`src/rtl/apb_req_arbiter.sv`:
```
// Two-requester round-robin arbiter that serialises read/write commands onto
// the APB master bridge and routes the completion (or timeout) back to the owner.
module apb_req_arbiter #(
  parameter int AW      = 9,
  parameter int DW      = 8,
  parameter int TIMEOUT = 16
) (
  input  logic          pclk,
  input  logic          presetn,
  input  logic          req0_valid,
  input  logic          req0_write,
  input  logic [AW-1:0] req0_addr,
  input  logic [DW-1:0] req0_wdata,
  output logic          req0_ready,
  input  logic          req1_valid,
  input  logic          req1_write,
  input  logic [AW-1:0] req1_addr,
  input  logic [DW-1:0] req1_wdata,
  output logic          req1_ready,
  output logic          resp0_valid,
  output logic          resp0_err,
  output logic [DW-1:0] resp0_rdata,
  output logic          resp1_valid,
  output logic          resp1_err,
  output logic [DW-1:0] resp1_rdata,
  output logic          transfer,
  output logic          read_write,
  output logic [AW-1:0] apb_write_paddr,
  output logic [DW-1:0] apb_write_data,
  output logic [AW-1:0] apb_read_paddr,
  input  logic [DW-1:0] apb_read_data_out,
  input  logic          xfer_done
);

  localparam logic [1:0] IDLE = 2'd0;
  localparam logic [1:0] BUSY = 2'd1;
  localparam logic [1:0] RESP = 2'd2;

  localparam int CW = (TIMEOUT > 2) ? $clog2(TIMEOUT) : 1;
  localparam logic [CW-1:0] CNT_LAST = CW'(TIMEOUT - 1);

  logic [1:0]    state_reg;
  logic          last_grant_reg;
  logic          owner_reg;
  logic          write_reg;
  logic          rw_reg;
  logic          err_reg;
  logic [CW-1:0] cnt_reg;
  logic [AW-1:0] waddr_reg;
  logic [AW-1:0] raddr_reg;
  logic [DW-1:0] wdata_reg;
  logic [DW-1:0] rdata_reg;

  logic          grant0;
  logic          grant1;
  logic          accept;
  logic          sel_write;
  logic [AW-1:0] sel_addr;
  logic [DW-1:0] sel_wdata;

  // On a tie the requester that did not win last time gets the grant.
  assign grant0 = req0_valid & (~req1_valid | last_grant_reg);
  assign grant1 = req1_valid & (~req0_valid | ~last_grant_reg);
  assign accept = (state_reg == IDLE) & (grant0 | grant1);

  assign req0_ready = (state_reg == IDLE) & grant0;
  assign req1_ready = (state_reg == IDLE) & grant1;

  assign sel_write = grant1 ? req1_write : req0_write;
  assign sel_addr  = grant1 ? req1_addr  : req0_addr;
  assign sel_wdata = grant1 ? req1_wdata : req0_wdata;

  always_ff @(posedge pclk or negedge presetn) begin
    if (!presetn) begin
      state_reg      <= IDLE;
      last_grant_reg <= 1'b1;
      owner_reg      <= 1'b0;
      write_reg      <= 1'b0;
      rw_reg         <= 1'b0;
      err_reg        <= 1'b0;
      cnt_reg        <= '0;
      waddr_reg      <= '0;
      raddr_reg      <= '0;
      wdata_reg      <= '0;
      rdata_reg      <= '0;
    end else begin
      case (state_reg)
        IDLE: begin
          if (accept) begin
            owner_reg      <= grant1;
            last_grant_reg <= grant1;
            write_reg      <= sel_write;
            rw_reg         <= ~sel_write;
            cnt_reg        <= '0;
            if (sel_write) begin
              waddr_reg <= sel_addr;
              wdata_reg <= sel_wdata;
            end else begin
              raddr_reg <= sel_addr;
            end
            state_reg <= BUSY;
          end
        end
        BUSY: begin
          // Completion takes priority over a timeout landing on the same edge.
          if (xfer_done) begin
            rdata_reg <= write_reg ? '0 : apb_read_data_out;
            err_reg   <= 1'b0;
            state_reg <= RESP;
          end else if (cnt_reg == CNT_LAST) begin
            rdata_reg <= '0;
            err_reg   <= 1'b1;
            state_reg <= RESP;
          end else begin
            cnt_reg <= cnt_reg + 1'b1;
          end
        end
        RESP: begin
          state_reg <= IDLE;
        end
        default: begin
          state_reg <= IDLE;
        end
      endcase
    end
  end

  assign transfer        = (state_reg == BUSY);
  assign read_write      = rw_reg;
  assign apb_write_paddr = waddr_reg;
  assign apb_write_data  = wdata_reg;
  assign apb_read_paddr  = raddr_reg;

  assign resp0_valid = (state_reg == RESP) & ~owner_reg;
  assign resp1_valid = (state_reg == RESP) &  owner_reg;
  assign resp0_err   = resp0_valid & err_reg;
  assign resp1_err   = resp1_valid & err_reg;
  assign resp0_rdata = resp0_valid ? rdata_reg : '0;
  assign resp1_rdata = resp1_valid ? rdata_reg : '0;

endmodule

```
`config.mk`:
```
export PLATFORM = asap7
export DESIGN_NAME = apb_req_arbiter
export DESIGN_NICKNAME = d
export VERILOG_FILES = /design/src/rtl/apb_req_arbiter.sv
export SDC_FILE = /design/constraint.sdc
export NUM_CORES = 1
export LEC_CHECK = 0
export ABC_AREA = 1
export BUFFER_PORTS_ARGS = -buffer_cell BUFx2_ASAP7_75t_R
export CAP_MARGIN = 5
export CORE_MARGIN = 2
export CORE_UTILIZATION = 58
export CORNER = TC
export DETAILED_ROUTE_END_ITERATION = 8
export GPL_TIMING_DRIVEN = 0
export PLACE_DENSITY = 0.94
export SLEW_MARGIN = 10
export SYNTH_ARGS = -nofsm -noshare
export SYNTH_HDL_FRONTEND = slang
export SYNTH_SLANG_ARGS = --single-unit
```
`constraint.sdc`:
```
# times in ps, capacitances in fF
create_clock -name pclk -period 705 [get_ports pclk]
set_clock_uncertainty 5 [all_clocks]
set_input_delay 141 -clock pclk [delete_from_list [all_inputs] [get_ports pclk]]
set_output_delay 141 -clock pclk [all_outputs]
set_load 5 [all_outputs]
```
### Yosys cells after proc, flatten, opt, wreduce, memory -nomap -nowiden

Cells that the tools add are included.

* word-level logic and storage cells: 63
* register bits: 45
* bits of input ports: 49

* equal/unequal tests: 7
* bitwise operators: 17
* mux-type cells: 18
* add/sub/neg operators: 1
* reductions and logical operators: 9

Operator list (number)
* 2-to-1 mux 8 bit: 6
* 2-to-1 mux 4 bit: 3
* AND 1 bit: 9
* 2-to-1 mux 9 bit: 1
* one-hot mux 4 bit (2 select lines): 1
* 2-to-1 mux 2 bit: 3
* inequality test 2 bit, second input constant: 3
* AND reduction 2 bit: 3
* AND reduction 3 bit: 2
* inverter 1 bit: 5
* adder 4 x 1 -> 4 bit, second input constant: 1
* == test 4 bit, second input constant: 1
* one-hot mux 2 bit (2 select lines): 1
* AND reduction 4 bit: 1
* nonzero test 2 bit: 2
* 2-to-1 mux 1 bit: 3
* inequality test 3 x 1 -> 1 bit, second input constant: 1
* bitwise OR 1 bit: 3
* == test 2 x 1 -> 1 bit, second input constant: 1
* == test 2 bit, second input constant: 1
* logical NOT 2 bit: 1

### Logic depth before layout (Yosys ltp)

Gate-level depths: netlist of run 1.

* depth in word-level cells: 7
* mapped depth: 8
* gate-level depth less buffers: 7

### Worst setup path after synthesis of run 1

Ideal clock, no wire load.

* path kind: input port to output port
* start point: input req0_valid
* end point: output req1_ready
* data arrival time: 263.0 ps
* path buffers: 2
* cell stages on the path: 5
* data required time: 559.0 ps
* path slack: 296.0 ps
* cell sequence: INVx2 OAI21x1 BUFx6f BUFx2 NOR2x1

* cells in the longest elaborated chain, start to end: 4

RTL lines
* start, declared: RTL line 10 `input logic req0_valid,`
* inverter 1 bit: RTL line 63 `assign grant1 = req1_valid & (~req0_valid | ~last_grant_reg);`
* bitwise OR 1 bit: RTL line 63
* AND 1 bit: RTL line 63
* AND 1 bit: RTL line 67 `assign req1_ready = (state_reg == IDLE) & grant1;`
* end, declared: RTL line 19 `output logic req1_ready,`

Every way passes these cells.

### Worst setup path in the final report of run 1

Same ends and word-level chain as after synthesis.

==> results of run 1 <==
-- how the worst max path moves through the flow --
stage | from | to | slack [ps] | cells after the start
after CTS | req0_valid | req1_ready | 235 | 7
after floorplan | req0_valid | req1_ready | 296 | 5
after detailed placement | req0_valid | req1_ready | 236 | 7
after global routing | req0_valid | req1_ready | 225 | 7
after global placement | req0_valid | req1_ready | 237 | 7
final | req0_valid | req1_ready | 235 | 7
-- cell usage after synthesis --
master,instances
INVx1_ASAP7_75t_R,77
NAND2x1_ASAP7_75t_R,69
OAI21x1_ASAP7_75t_R,62
DFFASRHQNx1_ASAP7_75t_R,45
AND2x2_ASAP7_75t_R,22
NAND2x2_ASAP7_75t_R,20
BUFx2_ASAP7_75t_R,11
OR3x1_ASAP7_75t_R,8
NOR2x1_ASAP7_75t_R,7
AOI21x1_ASAP7_75t_R,6
AO21x1_ASAP7_75t_R,5
AND3x1_ASAP7_75t_R,2
INVx2_ASAP7_75t_R,2
AO21x2_ASAP7_75t_R,1
AOI211x1_ASAP7_75t_R,1
BUFx12f_ASAP7_75t_R,1
BUFx3_ASAP7_75t_R,1
BUFx6f_ASAP7_75t_R,1
OA211x2_ASAP7_75t_R,1
OA21x2_ASAP7_75t_R,1
TIEHIx1_ASAP7_75t_R,1
XOR2x2_ASAP7_75t_R,1
-- stage by stage --
step	hold slack, ps	std cells
after global placement	61.4	549
after CTS	58.6	557
final	58.5	557
after global routing	61.6	557
after detailed placement	61.4	549
after floorplan	60.8	389
-- layer usage --
layer  track usage  share of wire  vias up
M1               -              -     1282
M2           0.156           0.31     1698
M3           0.155           0.49      253
M4          0.0436           0.15       52
M5          0.0249          0.052        2
M6               0              0        0
M7               0              0        -
-- where the power goes --
part / switching [mW] / leakage [nW] / internal, mW
clock network: 0.0243 / 0.725 / 0.0140
logic: 0.186 / 29.9 / 0.0849
registers: 0.0133 / 7.25 / 0.120
total: 0.224 / 37.9 / 0.219
-- worst min-delay path: cells and delay by family, from the launching register on --
kind | cells | cell delay (ps)
buffers and inverters | 1 | 12
DFF | 1 | 59
and+or+nand+nor | 1 | 8
AOI/OAI and AO/OA | 1 | 8
-- layout make-up --
| class | instances | area (um2) |
|---|---|---|
| buffer | 14 | 1.30 |
| clock buffer | 7 | 0.612 |
| clock inverter | 1 | 0.0729 |
| fill | 348 | 16.6 |
| inverter | 79 | 3.48 |
| multi-input combinational | 206 | 21.4 |
| sequential | 45 | 17.1 |
| tap | 62 | 1.81 |
| tie | 45 | 1.97 |
| timing repair buffer | 98 | 7.14 |
-- kinds of logic after synthesis --
group                  after synthesis  synth area share
XOR/XNOR                             1           0.00371
other                                1           0.00101
buffers and inverters               93             0.111
AND/OR/NAND/NOR                    128             0.286
AO/OA/AOI/OAI                       77             0.205
flip-flops                          45             0.394
==> Flow_metrics.wiki, run 1 <==
{| class="wikitable"
! Metric !! Value
|-
| Result of the run || finished, final reports clean
|-
| Die Span Y || 12.6 um
|-
| Instance area after placement || 54.2 um2
|-
| Initial detailed-routing violation count || 103
|-
| Ratio of final minimum period to clock period || 0.667
|-
| Setup TNS Final || 0 ps
|-
| Peak Freq || 2130 MHz
|-
| Maximum capacitance violations || 0
|-
| Measured slew at the worst slew-check pin || 209 ps
|-
| Most frequent cells in the layout || BUFx2_ASAP7_75t_R, INVx1_ASAP7_75t_R, NAND2x1_ASAP7_75t_R
|-
| Number of buffers inserted for hold repair after clock tree synthesis || 0
|-
| Number of buffer and inverter stages on the critical path || 5
|-
| Count of H-tree levels built during CTS || 2
|-
| Remaining antenna violation count || 0
|-
| HP Class || flip-flop to flip-flop
|-
| Number of buffers inserted by port buffering || 98
|-
| Number of buffers inserted during clock tree synthesis || 5
|-
| CTS sink count || 45
|-
| Portion of the post-synthesis area used by sequential elements || 0.394
|-
| Maximum buffer depth of the clock tree || 2
|-
| Startpoint of the lowest-slack hold path || apb_read_paddr[5]$_DFFE_PN0P_
|-
| Number of antenna diodes || 0
|-
| Mean number of vias per cell || 5.90
|-
| Required time of the critical path || between 500 and 600 ps
|-
| Area of the die || 160 um2
|-
| Routed wl M3 || between 400 and 500 um
|-
| Number of gates given a new drive strength after cts || 0
|-
| DRC viols || 0
|-
| Largest net degree at the start of global routing || 46
|-
| Slowest stage cell on the critical path || BUFx2_ASAP7_75t_R
|-
| Maximum resistive drop on vdd || roughly 2.3 mV
|-
| Wire length of the first global-routing pass || around 1.6 mm
|-
| Worst Path Max Fanout || 10
|-
| Ranking of synthesized cells by area || DFFASRHQNx1_ASAP7_75t_R, OAI21x1_ASAP7_75t_R, NAND2x1_ASAP7_75t_R
|-
| Total number of placement rows || 31
|-
| Crit-path max cell delay || 44 ps
|-
| Worst-case headroom to the max-slew limit || 0.346
|-
| Logic depth of the worst register-to-register path || 7
|-
| Min Clock Period, post-route || 470 ps
|-
| Area of the core region || 71.4 um2
|-
| CTS root buf || BUFx2_ASAP7_75t_R
|-
| Clock slew at reported path FFs || 43 ps
|-
| Via count of the first global-routing pass || 3287
|-
| Final hold violations || 0
|-
| Final routed wire length divided by cell count || 1.79 um
|-
| Detailed-router iteration count before antenna repair || 2
|-
| DRT M2 WL || 312 um
|-
| Register bit total from synthesis || 45
|-
| Leakage power total || 37.9 nW
|-
| Number of synthesis warnings || 1
|-
| Pre-CTS setup slack || ~240 ps
|-
| Final HPWL from detailed placement || 844 um
|-
| Worst Hold Depth || 3
|-
| Residual overflow from global routing || 0
|-
| Cell family contributing the most delay on the critical path || buffers and inverters
|-
| Number of nets in the final layout || approximately 540
|-
| Area fraction of the dominant cell type after synthesis || 0.394
|-
| Post-Syn Area || 43.3 um2
|-
| End point of the worst hold path || apb_read_paddr[5]$_DFFE_PN0P_
|-
| Fraction of layout instances using a drive strength above 1 || 0.339
|-
| Netlist cell types || 22
|-
| TritonCTS clock tree || built
|-
| Total number of vias || around 3300
|-
| Mean instance size in the synthesized netlist || 0.125 um2
|-
| Worst setup EP type || output pin
|-
| R2R Path Start || state_reg[1]$_DFFE_PN0P_
|-
| Power Dens Cells || 8070 nW/um2
|-
| Register-to-register setup slack || slightly above 400 ps
|-
| Final number of setup-violating endpoints || 0
|-
| Latest clock arrival within the worst-skew pair || ~55 ps
|-
| Total non-filler cell area in the finished layout || 54.8 um2
|-
| Cell repeated most along the worst path || BUFx2_ASAP7_75t_R
|-
| Most common cell after layout, fill and taps aside || BUFx2_ASAP7_75t_R
|-
| M4 wirelength from detailed routing || approximately 150 um
|-
| Type of the worst setup path || primary input to output pin
|-
| Pins Over Slew Limit || 0
|-
| Worst setup margin || 235 ps
|-
| Cell type with the largest total area after synthesis || DFFASRHQNx1_ASAP7_75t_R
|-
| Unrepaired setup endpoints after global routing || no
|-
| Cells after synthesis || 345
|-
| Effective utilization at floorplan || 0.606
|-
| Power after layout || 443 uW
|-
| Final design utilization || 0.768
|-
| Crit-path cells || BUFx2, INVx2, OAI21x1, BUFx6f, BUFx2, NOR2x1, BUFx2
|-
| Endpoint of the worst register-to-register path || apb_write_data[5]$_DFFE_PN0P_
|-
| Routed WL || about 1000 um
|-
| Kind of start point of the critical path || primary input
|-
| IO Count || 99
|-
| Final weighted congestion in routability-driven placement || about 0.54
|-
| Area growth syn-to-layout || 26.7%
|-
| Setup Buffers After CTS || 0
|-
| Data arrival, critical path || ~320 ps
|-
| Overall fraction of global-route tracks in use || 0.0776
|-
| Width of the die || ~13 um
|}
(Power assumes the default switching activity.)
==> run 2: changes to the inputs <==
Settings changed: CORE_UTILIZATION 58 to 48, PLACE_DENSITY 0.94 to 0.84.
Clock period 705 ps to 395 ps, I/O delays scaled along.
==> run 2 against run 1 <==
Net effect:
- sequential cell count stayed put
- core utilization is 13 points lower
- final cell count is 1.1% higher
- die area is 14% higher
- count of clock-buffer cells in the layout is 1 higher
- first-iteration DRC count is 39% lower
- worst hold slack worse by 15 ps
- sequential power is 79% higher
- clock power is 120% higher
- register-to-register slack worse by 310 ps
- via count is 3.6% lower
- design area is 0.74% higher
- critical path type is now flip-flop to output pin
==> Flow_metrics.wiki, run 2 (synthesis results as in run 1) <==
{| class="wikitable"
! Metric !! Value
|-
| Maximum capacitance violations || 0 (unchanged)
|-
| Final number of setup-violating endpoints || 0 (unchanged)
|-
| Number of nets in the final layout || 543 (unchanged)
|-
| Worst setup EP type || output pin
|-
| M4 Usage GRT || 0.0382 (-0.00542)
|-
| Final routed wire length divided by cell count || 1.74 um (-2.8%)
|-
| Setup Buffers After CTS || 0 (unchanged)
|-
| Number of buffers inserted for hold repair after clock tree synthesis || 0 (unchanged)
|-
| Total number of placement rows || 34 (+9.7%)
|-
| Leakage power total || 38.3 nW (+1.1%)
|-
| Die Span Y || 13.5 um (+6.8%)
|-
| Mean number of vias per cell || 5.63 (-4.6%)
|-
| Kind of start point of the critical path || flip-flop
|-
| Routed WL || 981 um (-1.8%)
|-
| Width of the die || 13.5 um (+6.8%)
|-
| Most common cell after layout, fill and taps aside || BUFx2_ASAP7_75t_R
|-
| M3 Usage GRT || 0.132 (-0.0226)
|-
| Worst Hold Depth || 4 (+1)
|-
| Maximum resistive drop on vdd || 3.89 mV (+70%)
|-
| Initial detailed-routing violation count || 63 (-39%)
|-
| TritonCTS clock tree || built
|-
| Result of the run || finished, final reports clean
|-
| Remaining antenna violation count || 0 (unchanged)
|-
| Wire length of the first global-routing pass || 1.56 mm (-4.1%)
|-
| Worst-case headroom to the max-slew limit || 0.376 (+0.0300)
|-
| Number of antenna diodes || 0 (unchanged)
|-
| CTS sink count || 45 (unchanged)
|-
| Pins Over Slew Limit || 0 (unchanged)
|-
| Final HPWL from detailed placement || 816 um (-3.2%)
|-
| Final hold violations || 0 (unchanged)
|-
| Number of buffers inserted during clock tree synthesis || 5 (unchanged)
|-
| Power Dens Cells || 14500 nW/um2 (+80%)
|-
| Clock slew at reported path FFs || 43 ps (about the same)
|-
| CTS root buf || BUFx2_ASAP7_75t_R
|-
| Cell repeated most along the worst path || BUFx2_ASAP7_75t_R
|-
| Area of the die || 182 um2 (+14%)
|-
| Slowest stage cell on the critical path || DFFASRHQNx1_ASAP7_75t_R
|-
| Measured slew at the worst slew-check pin || 200 ps (-9.59 ps)
|-
| Area growth syn-to-layout || 27.7%
|-
| Latest clock arrival within the worst-skew pair || 56 ps (about the same)
|-
| Filler cell count in the final layout || 504 (+45%)
|-
| Area of the core region || 86.3 um2 (+21%)
|-
| Effective utilization at floorplan || 0.502 (-0.104)
|-
| Count of H-tree levels built during CTS || 2 (unchanged)
|-
| Via count of the first global-routing pass || 3086 (-6.1%)
|-
| Ratio of final minimum period to clock period || 0.928
|-
| Number of buffers inserted by port buffering || 98 (unchanged)
|-
| Worst Path Max Fanout || 10 (unchanged)
|-
| Min Clock Period, post-route || 367 ps
|-
| Routing layer with the top usage in global route || M2
|-
| Maximum buffer depth of the clock tree || 2 (unchanged)
|-
| Grt M2 use || 0.136 (-0.0204)
|-
| Largest net degree at the start of global routing || 46 (unchanged)
|-
| Number of gates given a new drive strength after cts || 0 (unchanged)
|-
| Type of the worst setup path || flip-flop to output pin
|-
| Overall fraction of global-route tracks in use || 0.0663 (-0.0113)
|-
| Detailed-router iteration count before antenna repair || 2 (unchanged)
|-
| Setup TNS Final || 0 ps (unchanged)
|-
| HP Class || primary input to flip-flop
|-
| Peak Freq || about 2700 MHz
|-
| Power after layout || 803 uW (+81%)
|-
| Fraction of layout instances using a drive strength above 1 || 0.339 (unchanged)
|-
| Logic depth of the worst register-to-register path || 7 (unchanged)
|-
| Crit-path cells || OAI21x1, BUFx6f, BUFx2, NOR2x1, BUFx2
|-
| Crit-path max cell delay || 72 ps (+28 ps)
|-
| Total number of vias || 3170 (-3.6%)
|-
| DRC viols || 0 (unchanged)
|-
| Most frequent cells in the layout || BUFx2_ASAP7_75t_R, INVx1_ASAP7_75t_R, NAND2x1_ASAP7_75t_R
|-
| Data arrival, critical path || 283 ps (-41 ps)
|-
| Residual overflow from global routing || 0 (unchanged)
|-
| Required time of the critical path || 311 ps (-248 ps)
|-
| Final weighted congestion in routability-driven placement || 0.529 (-2.4%)
|-
| IO Count || 99 (unchanged)
|-
| Unrepaired setup endpoints after global routing || no
|}
## run 2: worst paths after layout
check,start,endpoint,slack (ps)
setup / recovery,last_grant_reg$_DFFE_PN1P_,req1_ready,28
hold / removal,apb_read_data_out[4],rdata_reg[4]$_DFFE_PN0P_,43
setup reg to reg,state_reg[0]$_DFFE_PN0P_,apb_write_data[3]$_DFFE_PN0P_,94
hold reg to reg,apb_read_paddr[5]$_DFFE_PN0P_,apb_read_paddr[5]$_DFFE_PN0P_,59
max in group asynchronous,presetn,last_grant_reg$_DFFE_PN1P_,253
min in group asynchronous,presetn,err_reg$_DFFE_PN0P_,52
## run 2: power by group
part | switching [mW] | leakage (nW) | internal, mW | total [mW]
clock network | 0.0439 | 1.13 | 0.0404 | 0.0843
logic | 0.330 | 29.9 | 0.151 | 0.481
registers | 0.0233 | 7.25 | 0.214 | 0.238
## run 2: final cells by class
type | count | area [um2] | share of cell area
Tie cell | 45 | 1.97 | 0.0356
Inverter | 79 | 3.48 | 0.0631
Clock buffer | 8 | 0.919 | 0.0166
Multi-Input combinational cell | 206 | 21.4 | 0.387
Tap cell | 68 | 1.98 | 0.0359
Sequential cell | 45 | 17.1 | 0.309
Buffer | 14 | 1.30 | 0.0235
Timing Repair Buffer | 98 | 7.14 | 0.129
## run 2: through the flow
stage / instance area [um2] / std cells / worst slack, ps / hold WS, ps / util
after floorplan: 45.2 / 389 / 110 / 47.3 / -
after global routing: 55.2 / 563 / 16.4 / 39.6 / 0.640
final: 55.2 / 563 / 28.4 / 43.4 / 0.640
after detailed placement: 54.3 / 555 / 49.6 / 61.4 / 0.630
after global placement: 54.3 / 555 / 50.6 / 61.4 / 0.630
after CTS: 55.2 / 563 / 27.3 / 41.7 / 0.640
## run 2: critical path: cells and delay by family, from the launching register on
kind | cells | cell delay [ps]
AO/OA/AOI/OAI | 1 | 21
flip-flops | 1 | 72
buffers and inverters | 3 | 105
AND/OR/NAND/NOR | 1 | 25
## run 2: per-layer routing
layer | wire, um | vias up | share of wire
M7 | 0 | - | 0
M6 | 0 | 0 | 0
M5 | 48 | 0 | 0.049
M4 | 134 | 50 | 0.14
M3 | 462 | 202 | 0.47
M2 | 335 | 1636 | 0.34
M1 | - | 1282 | -
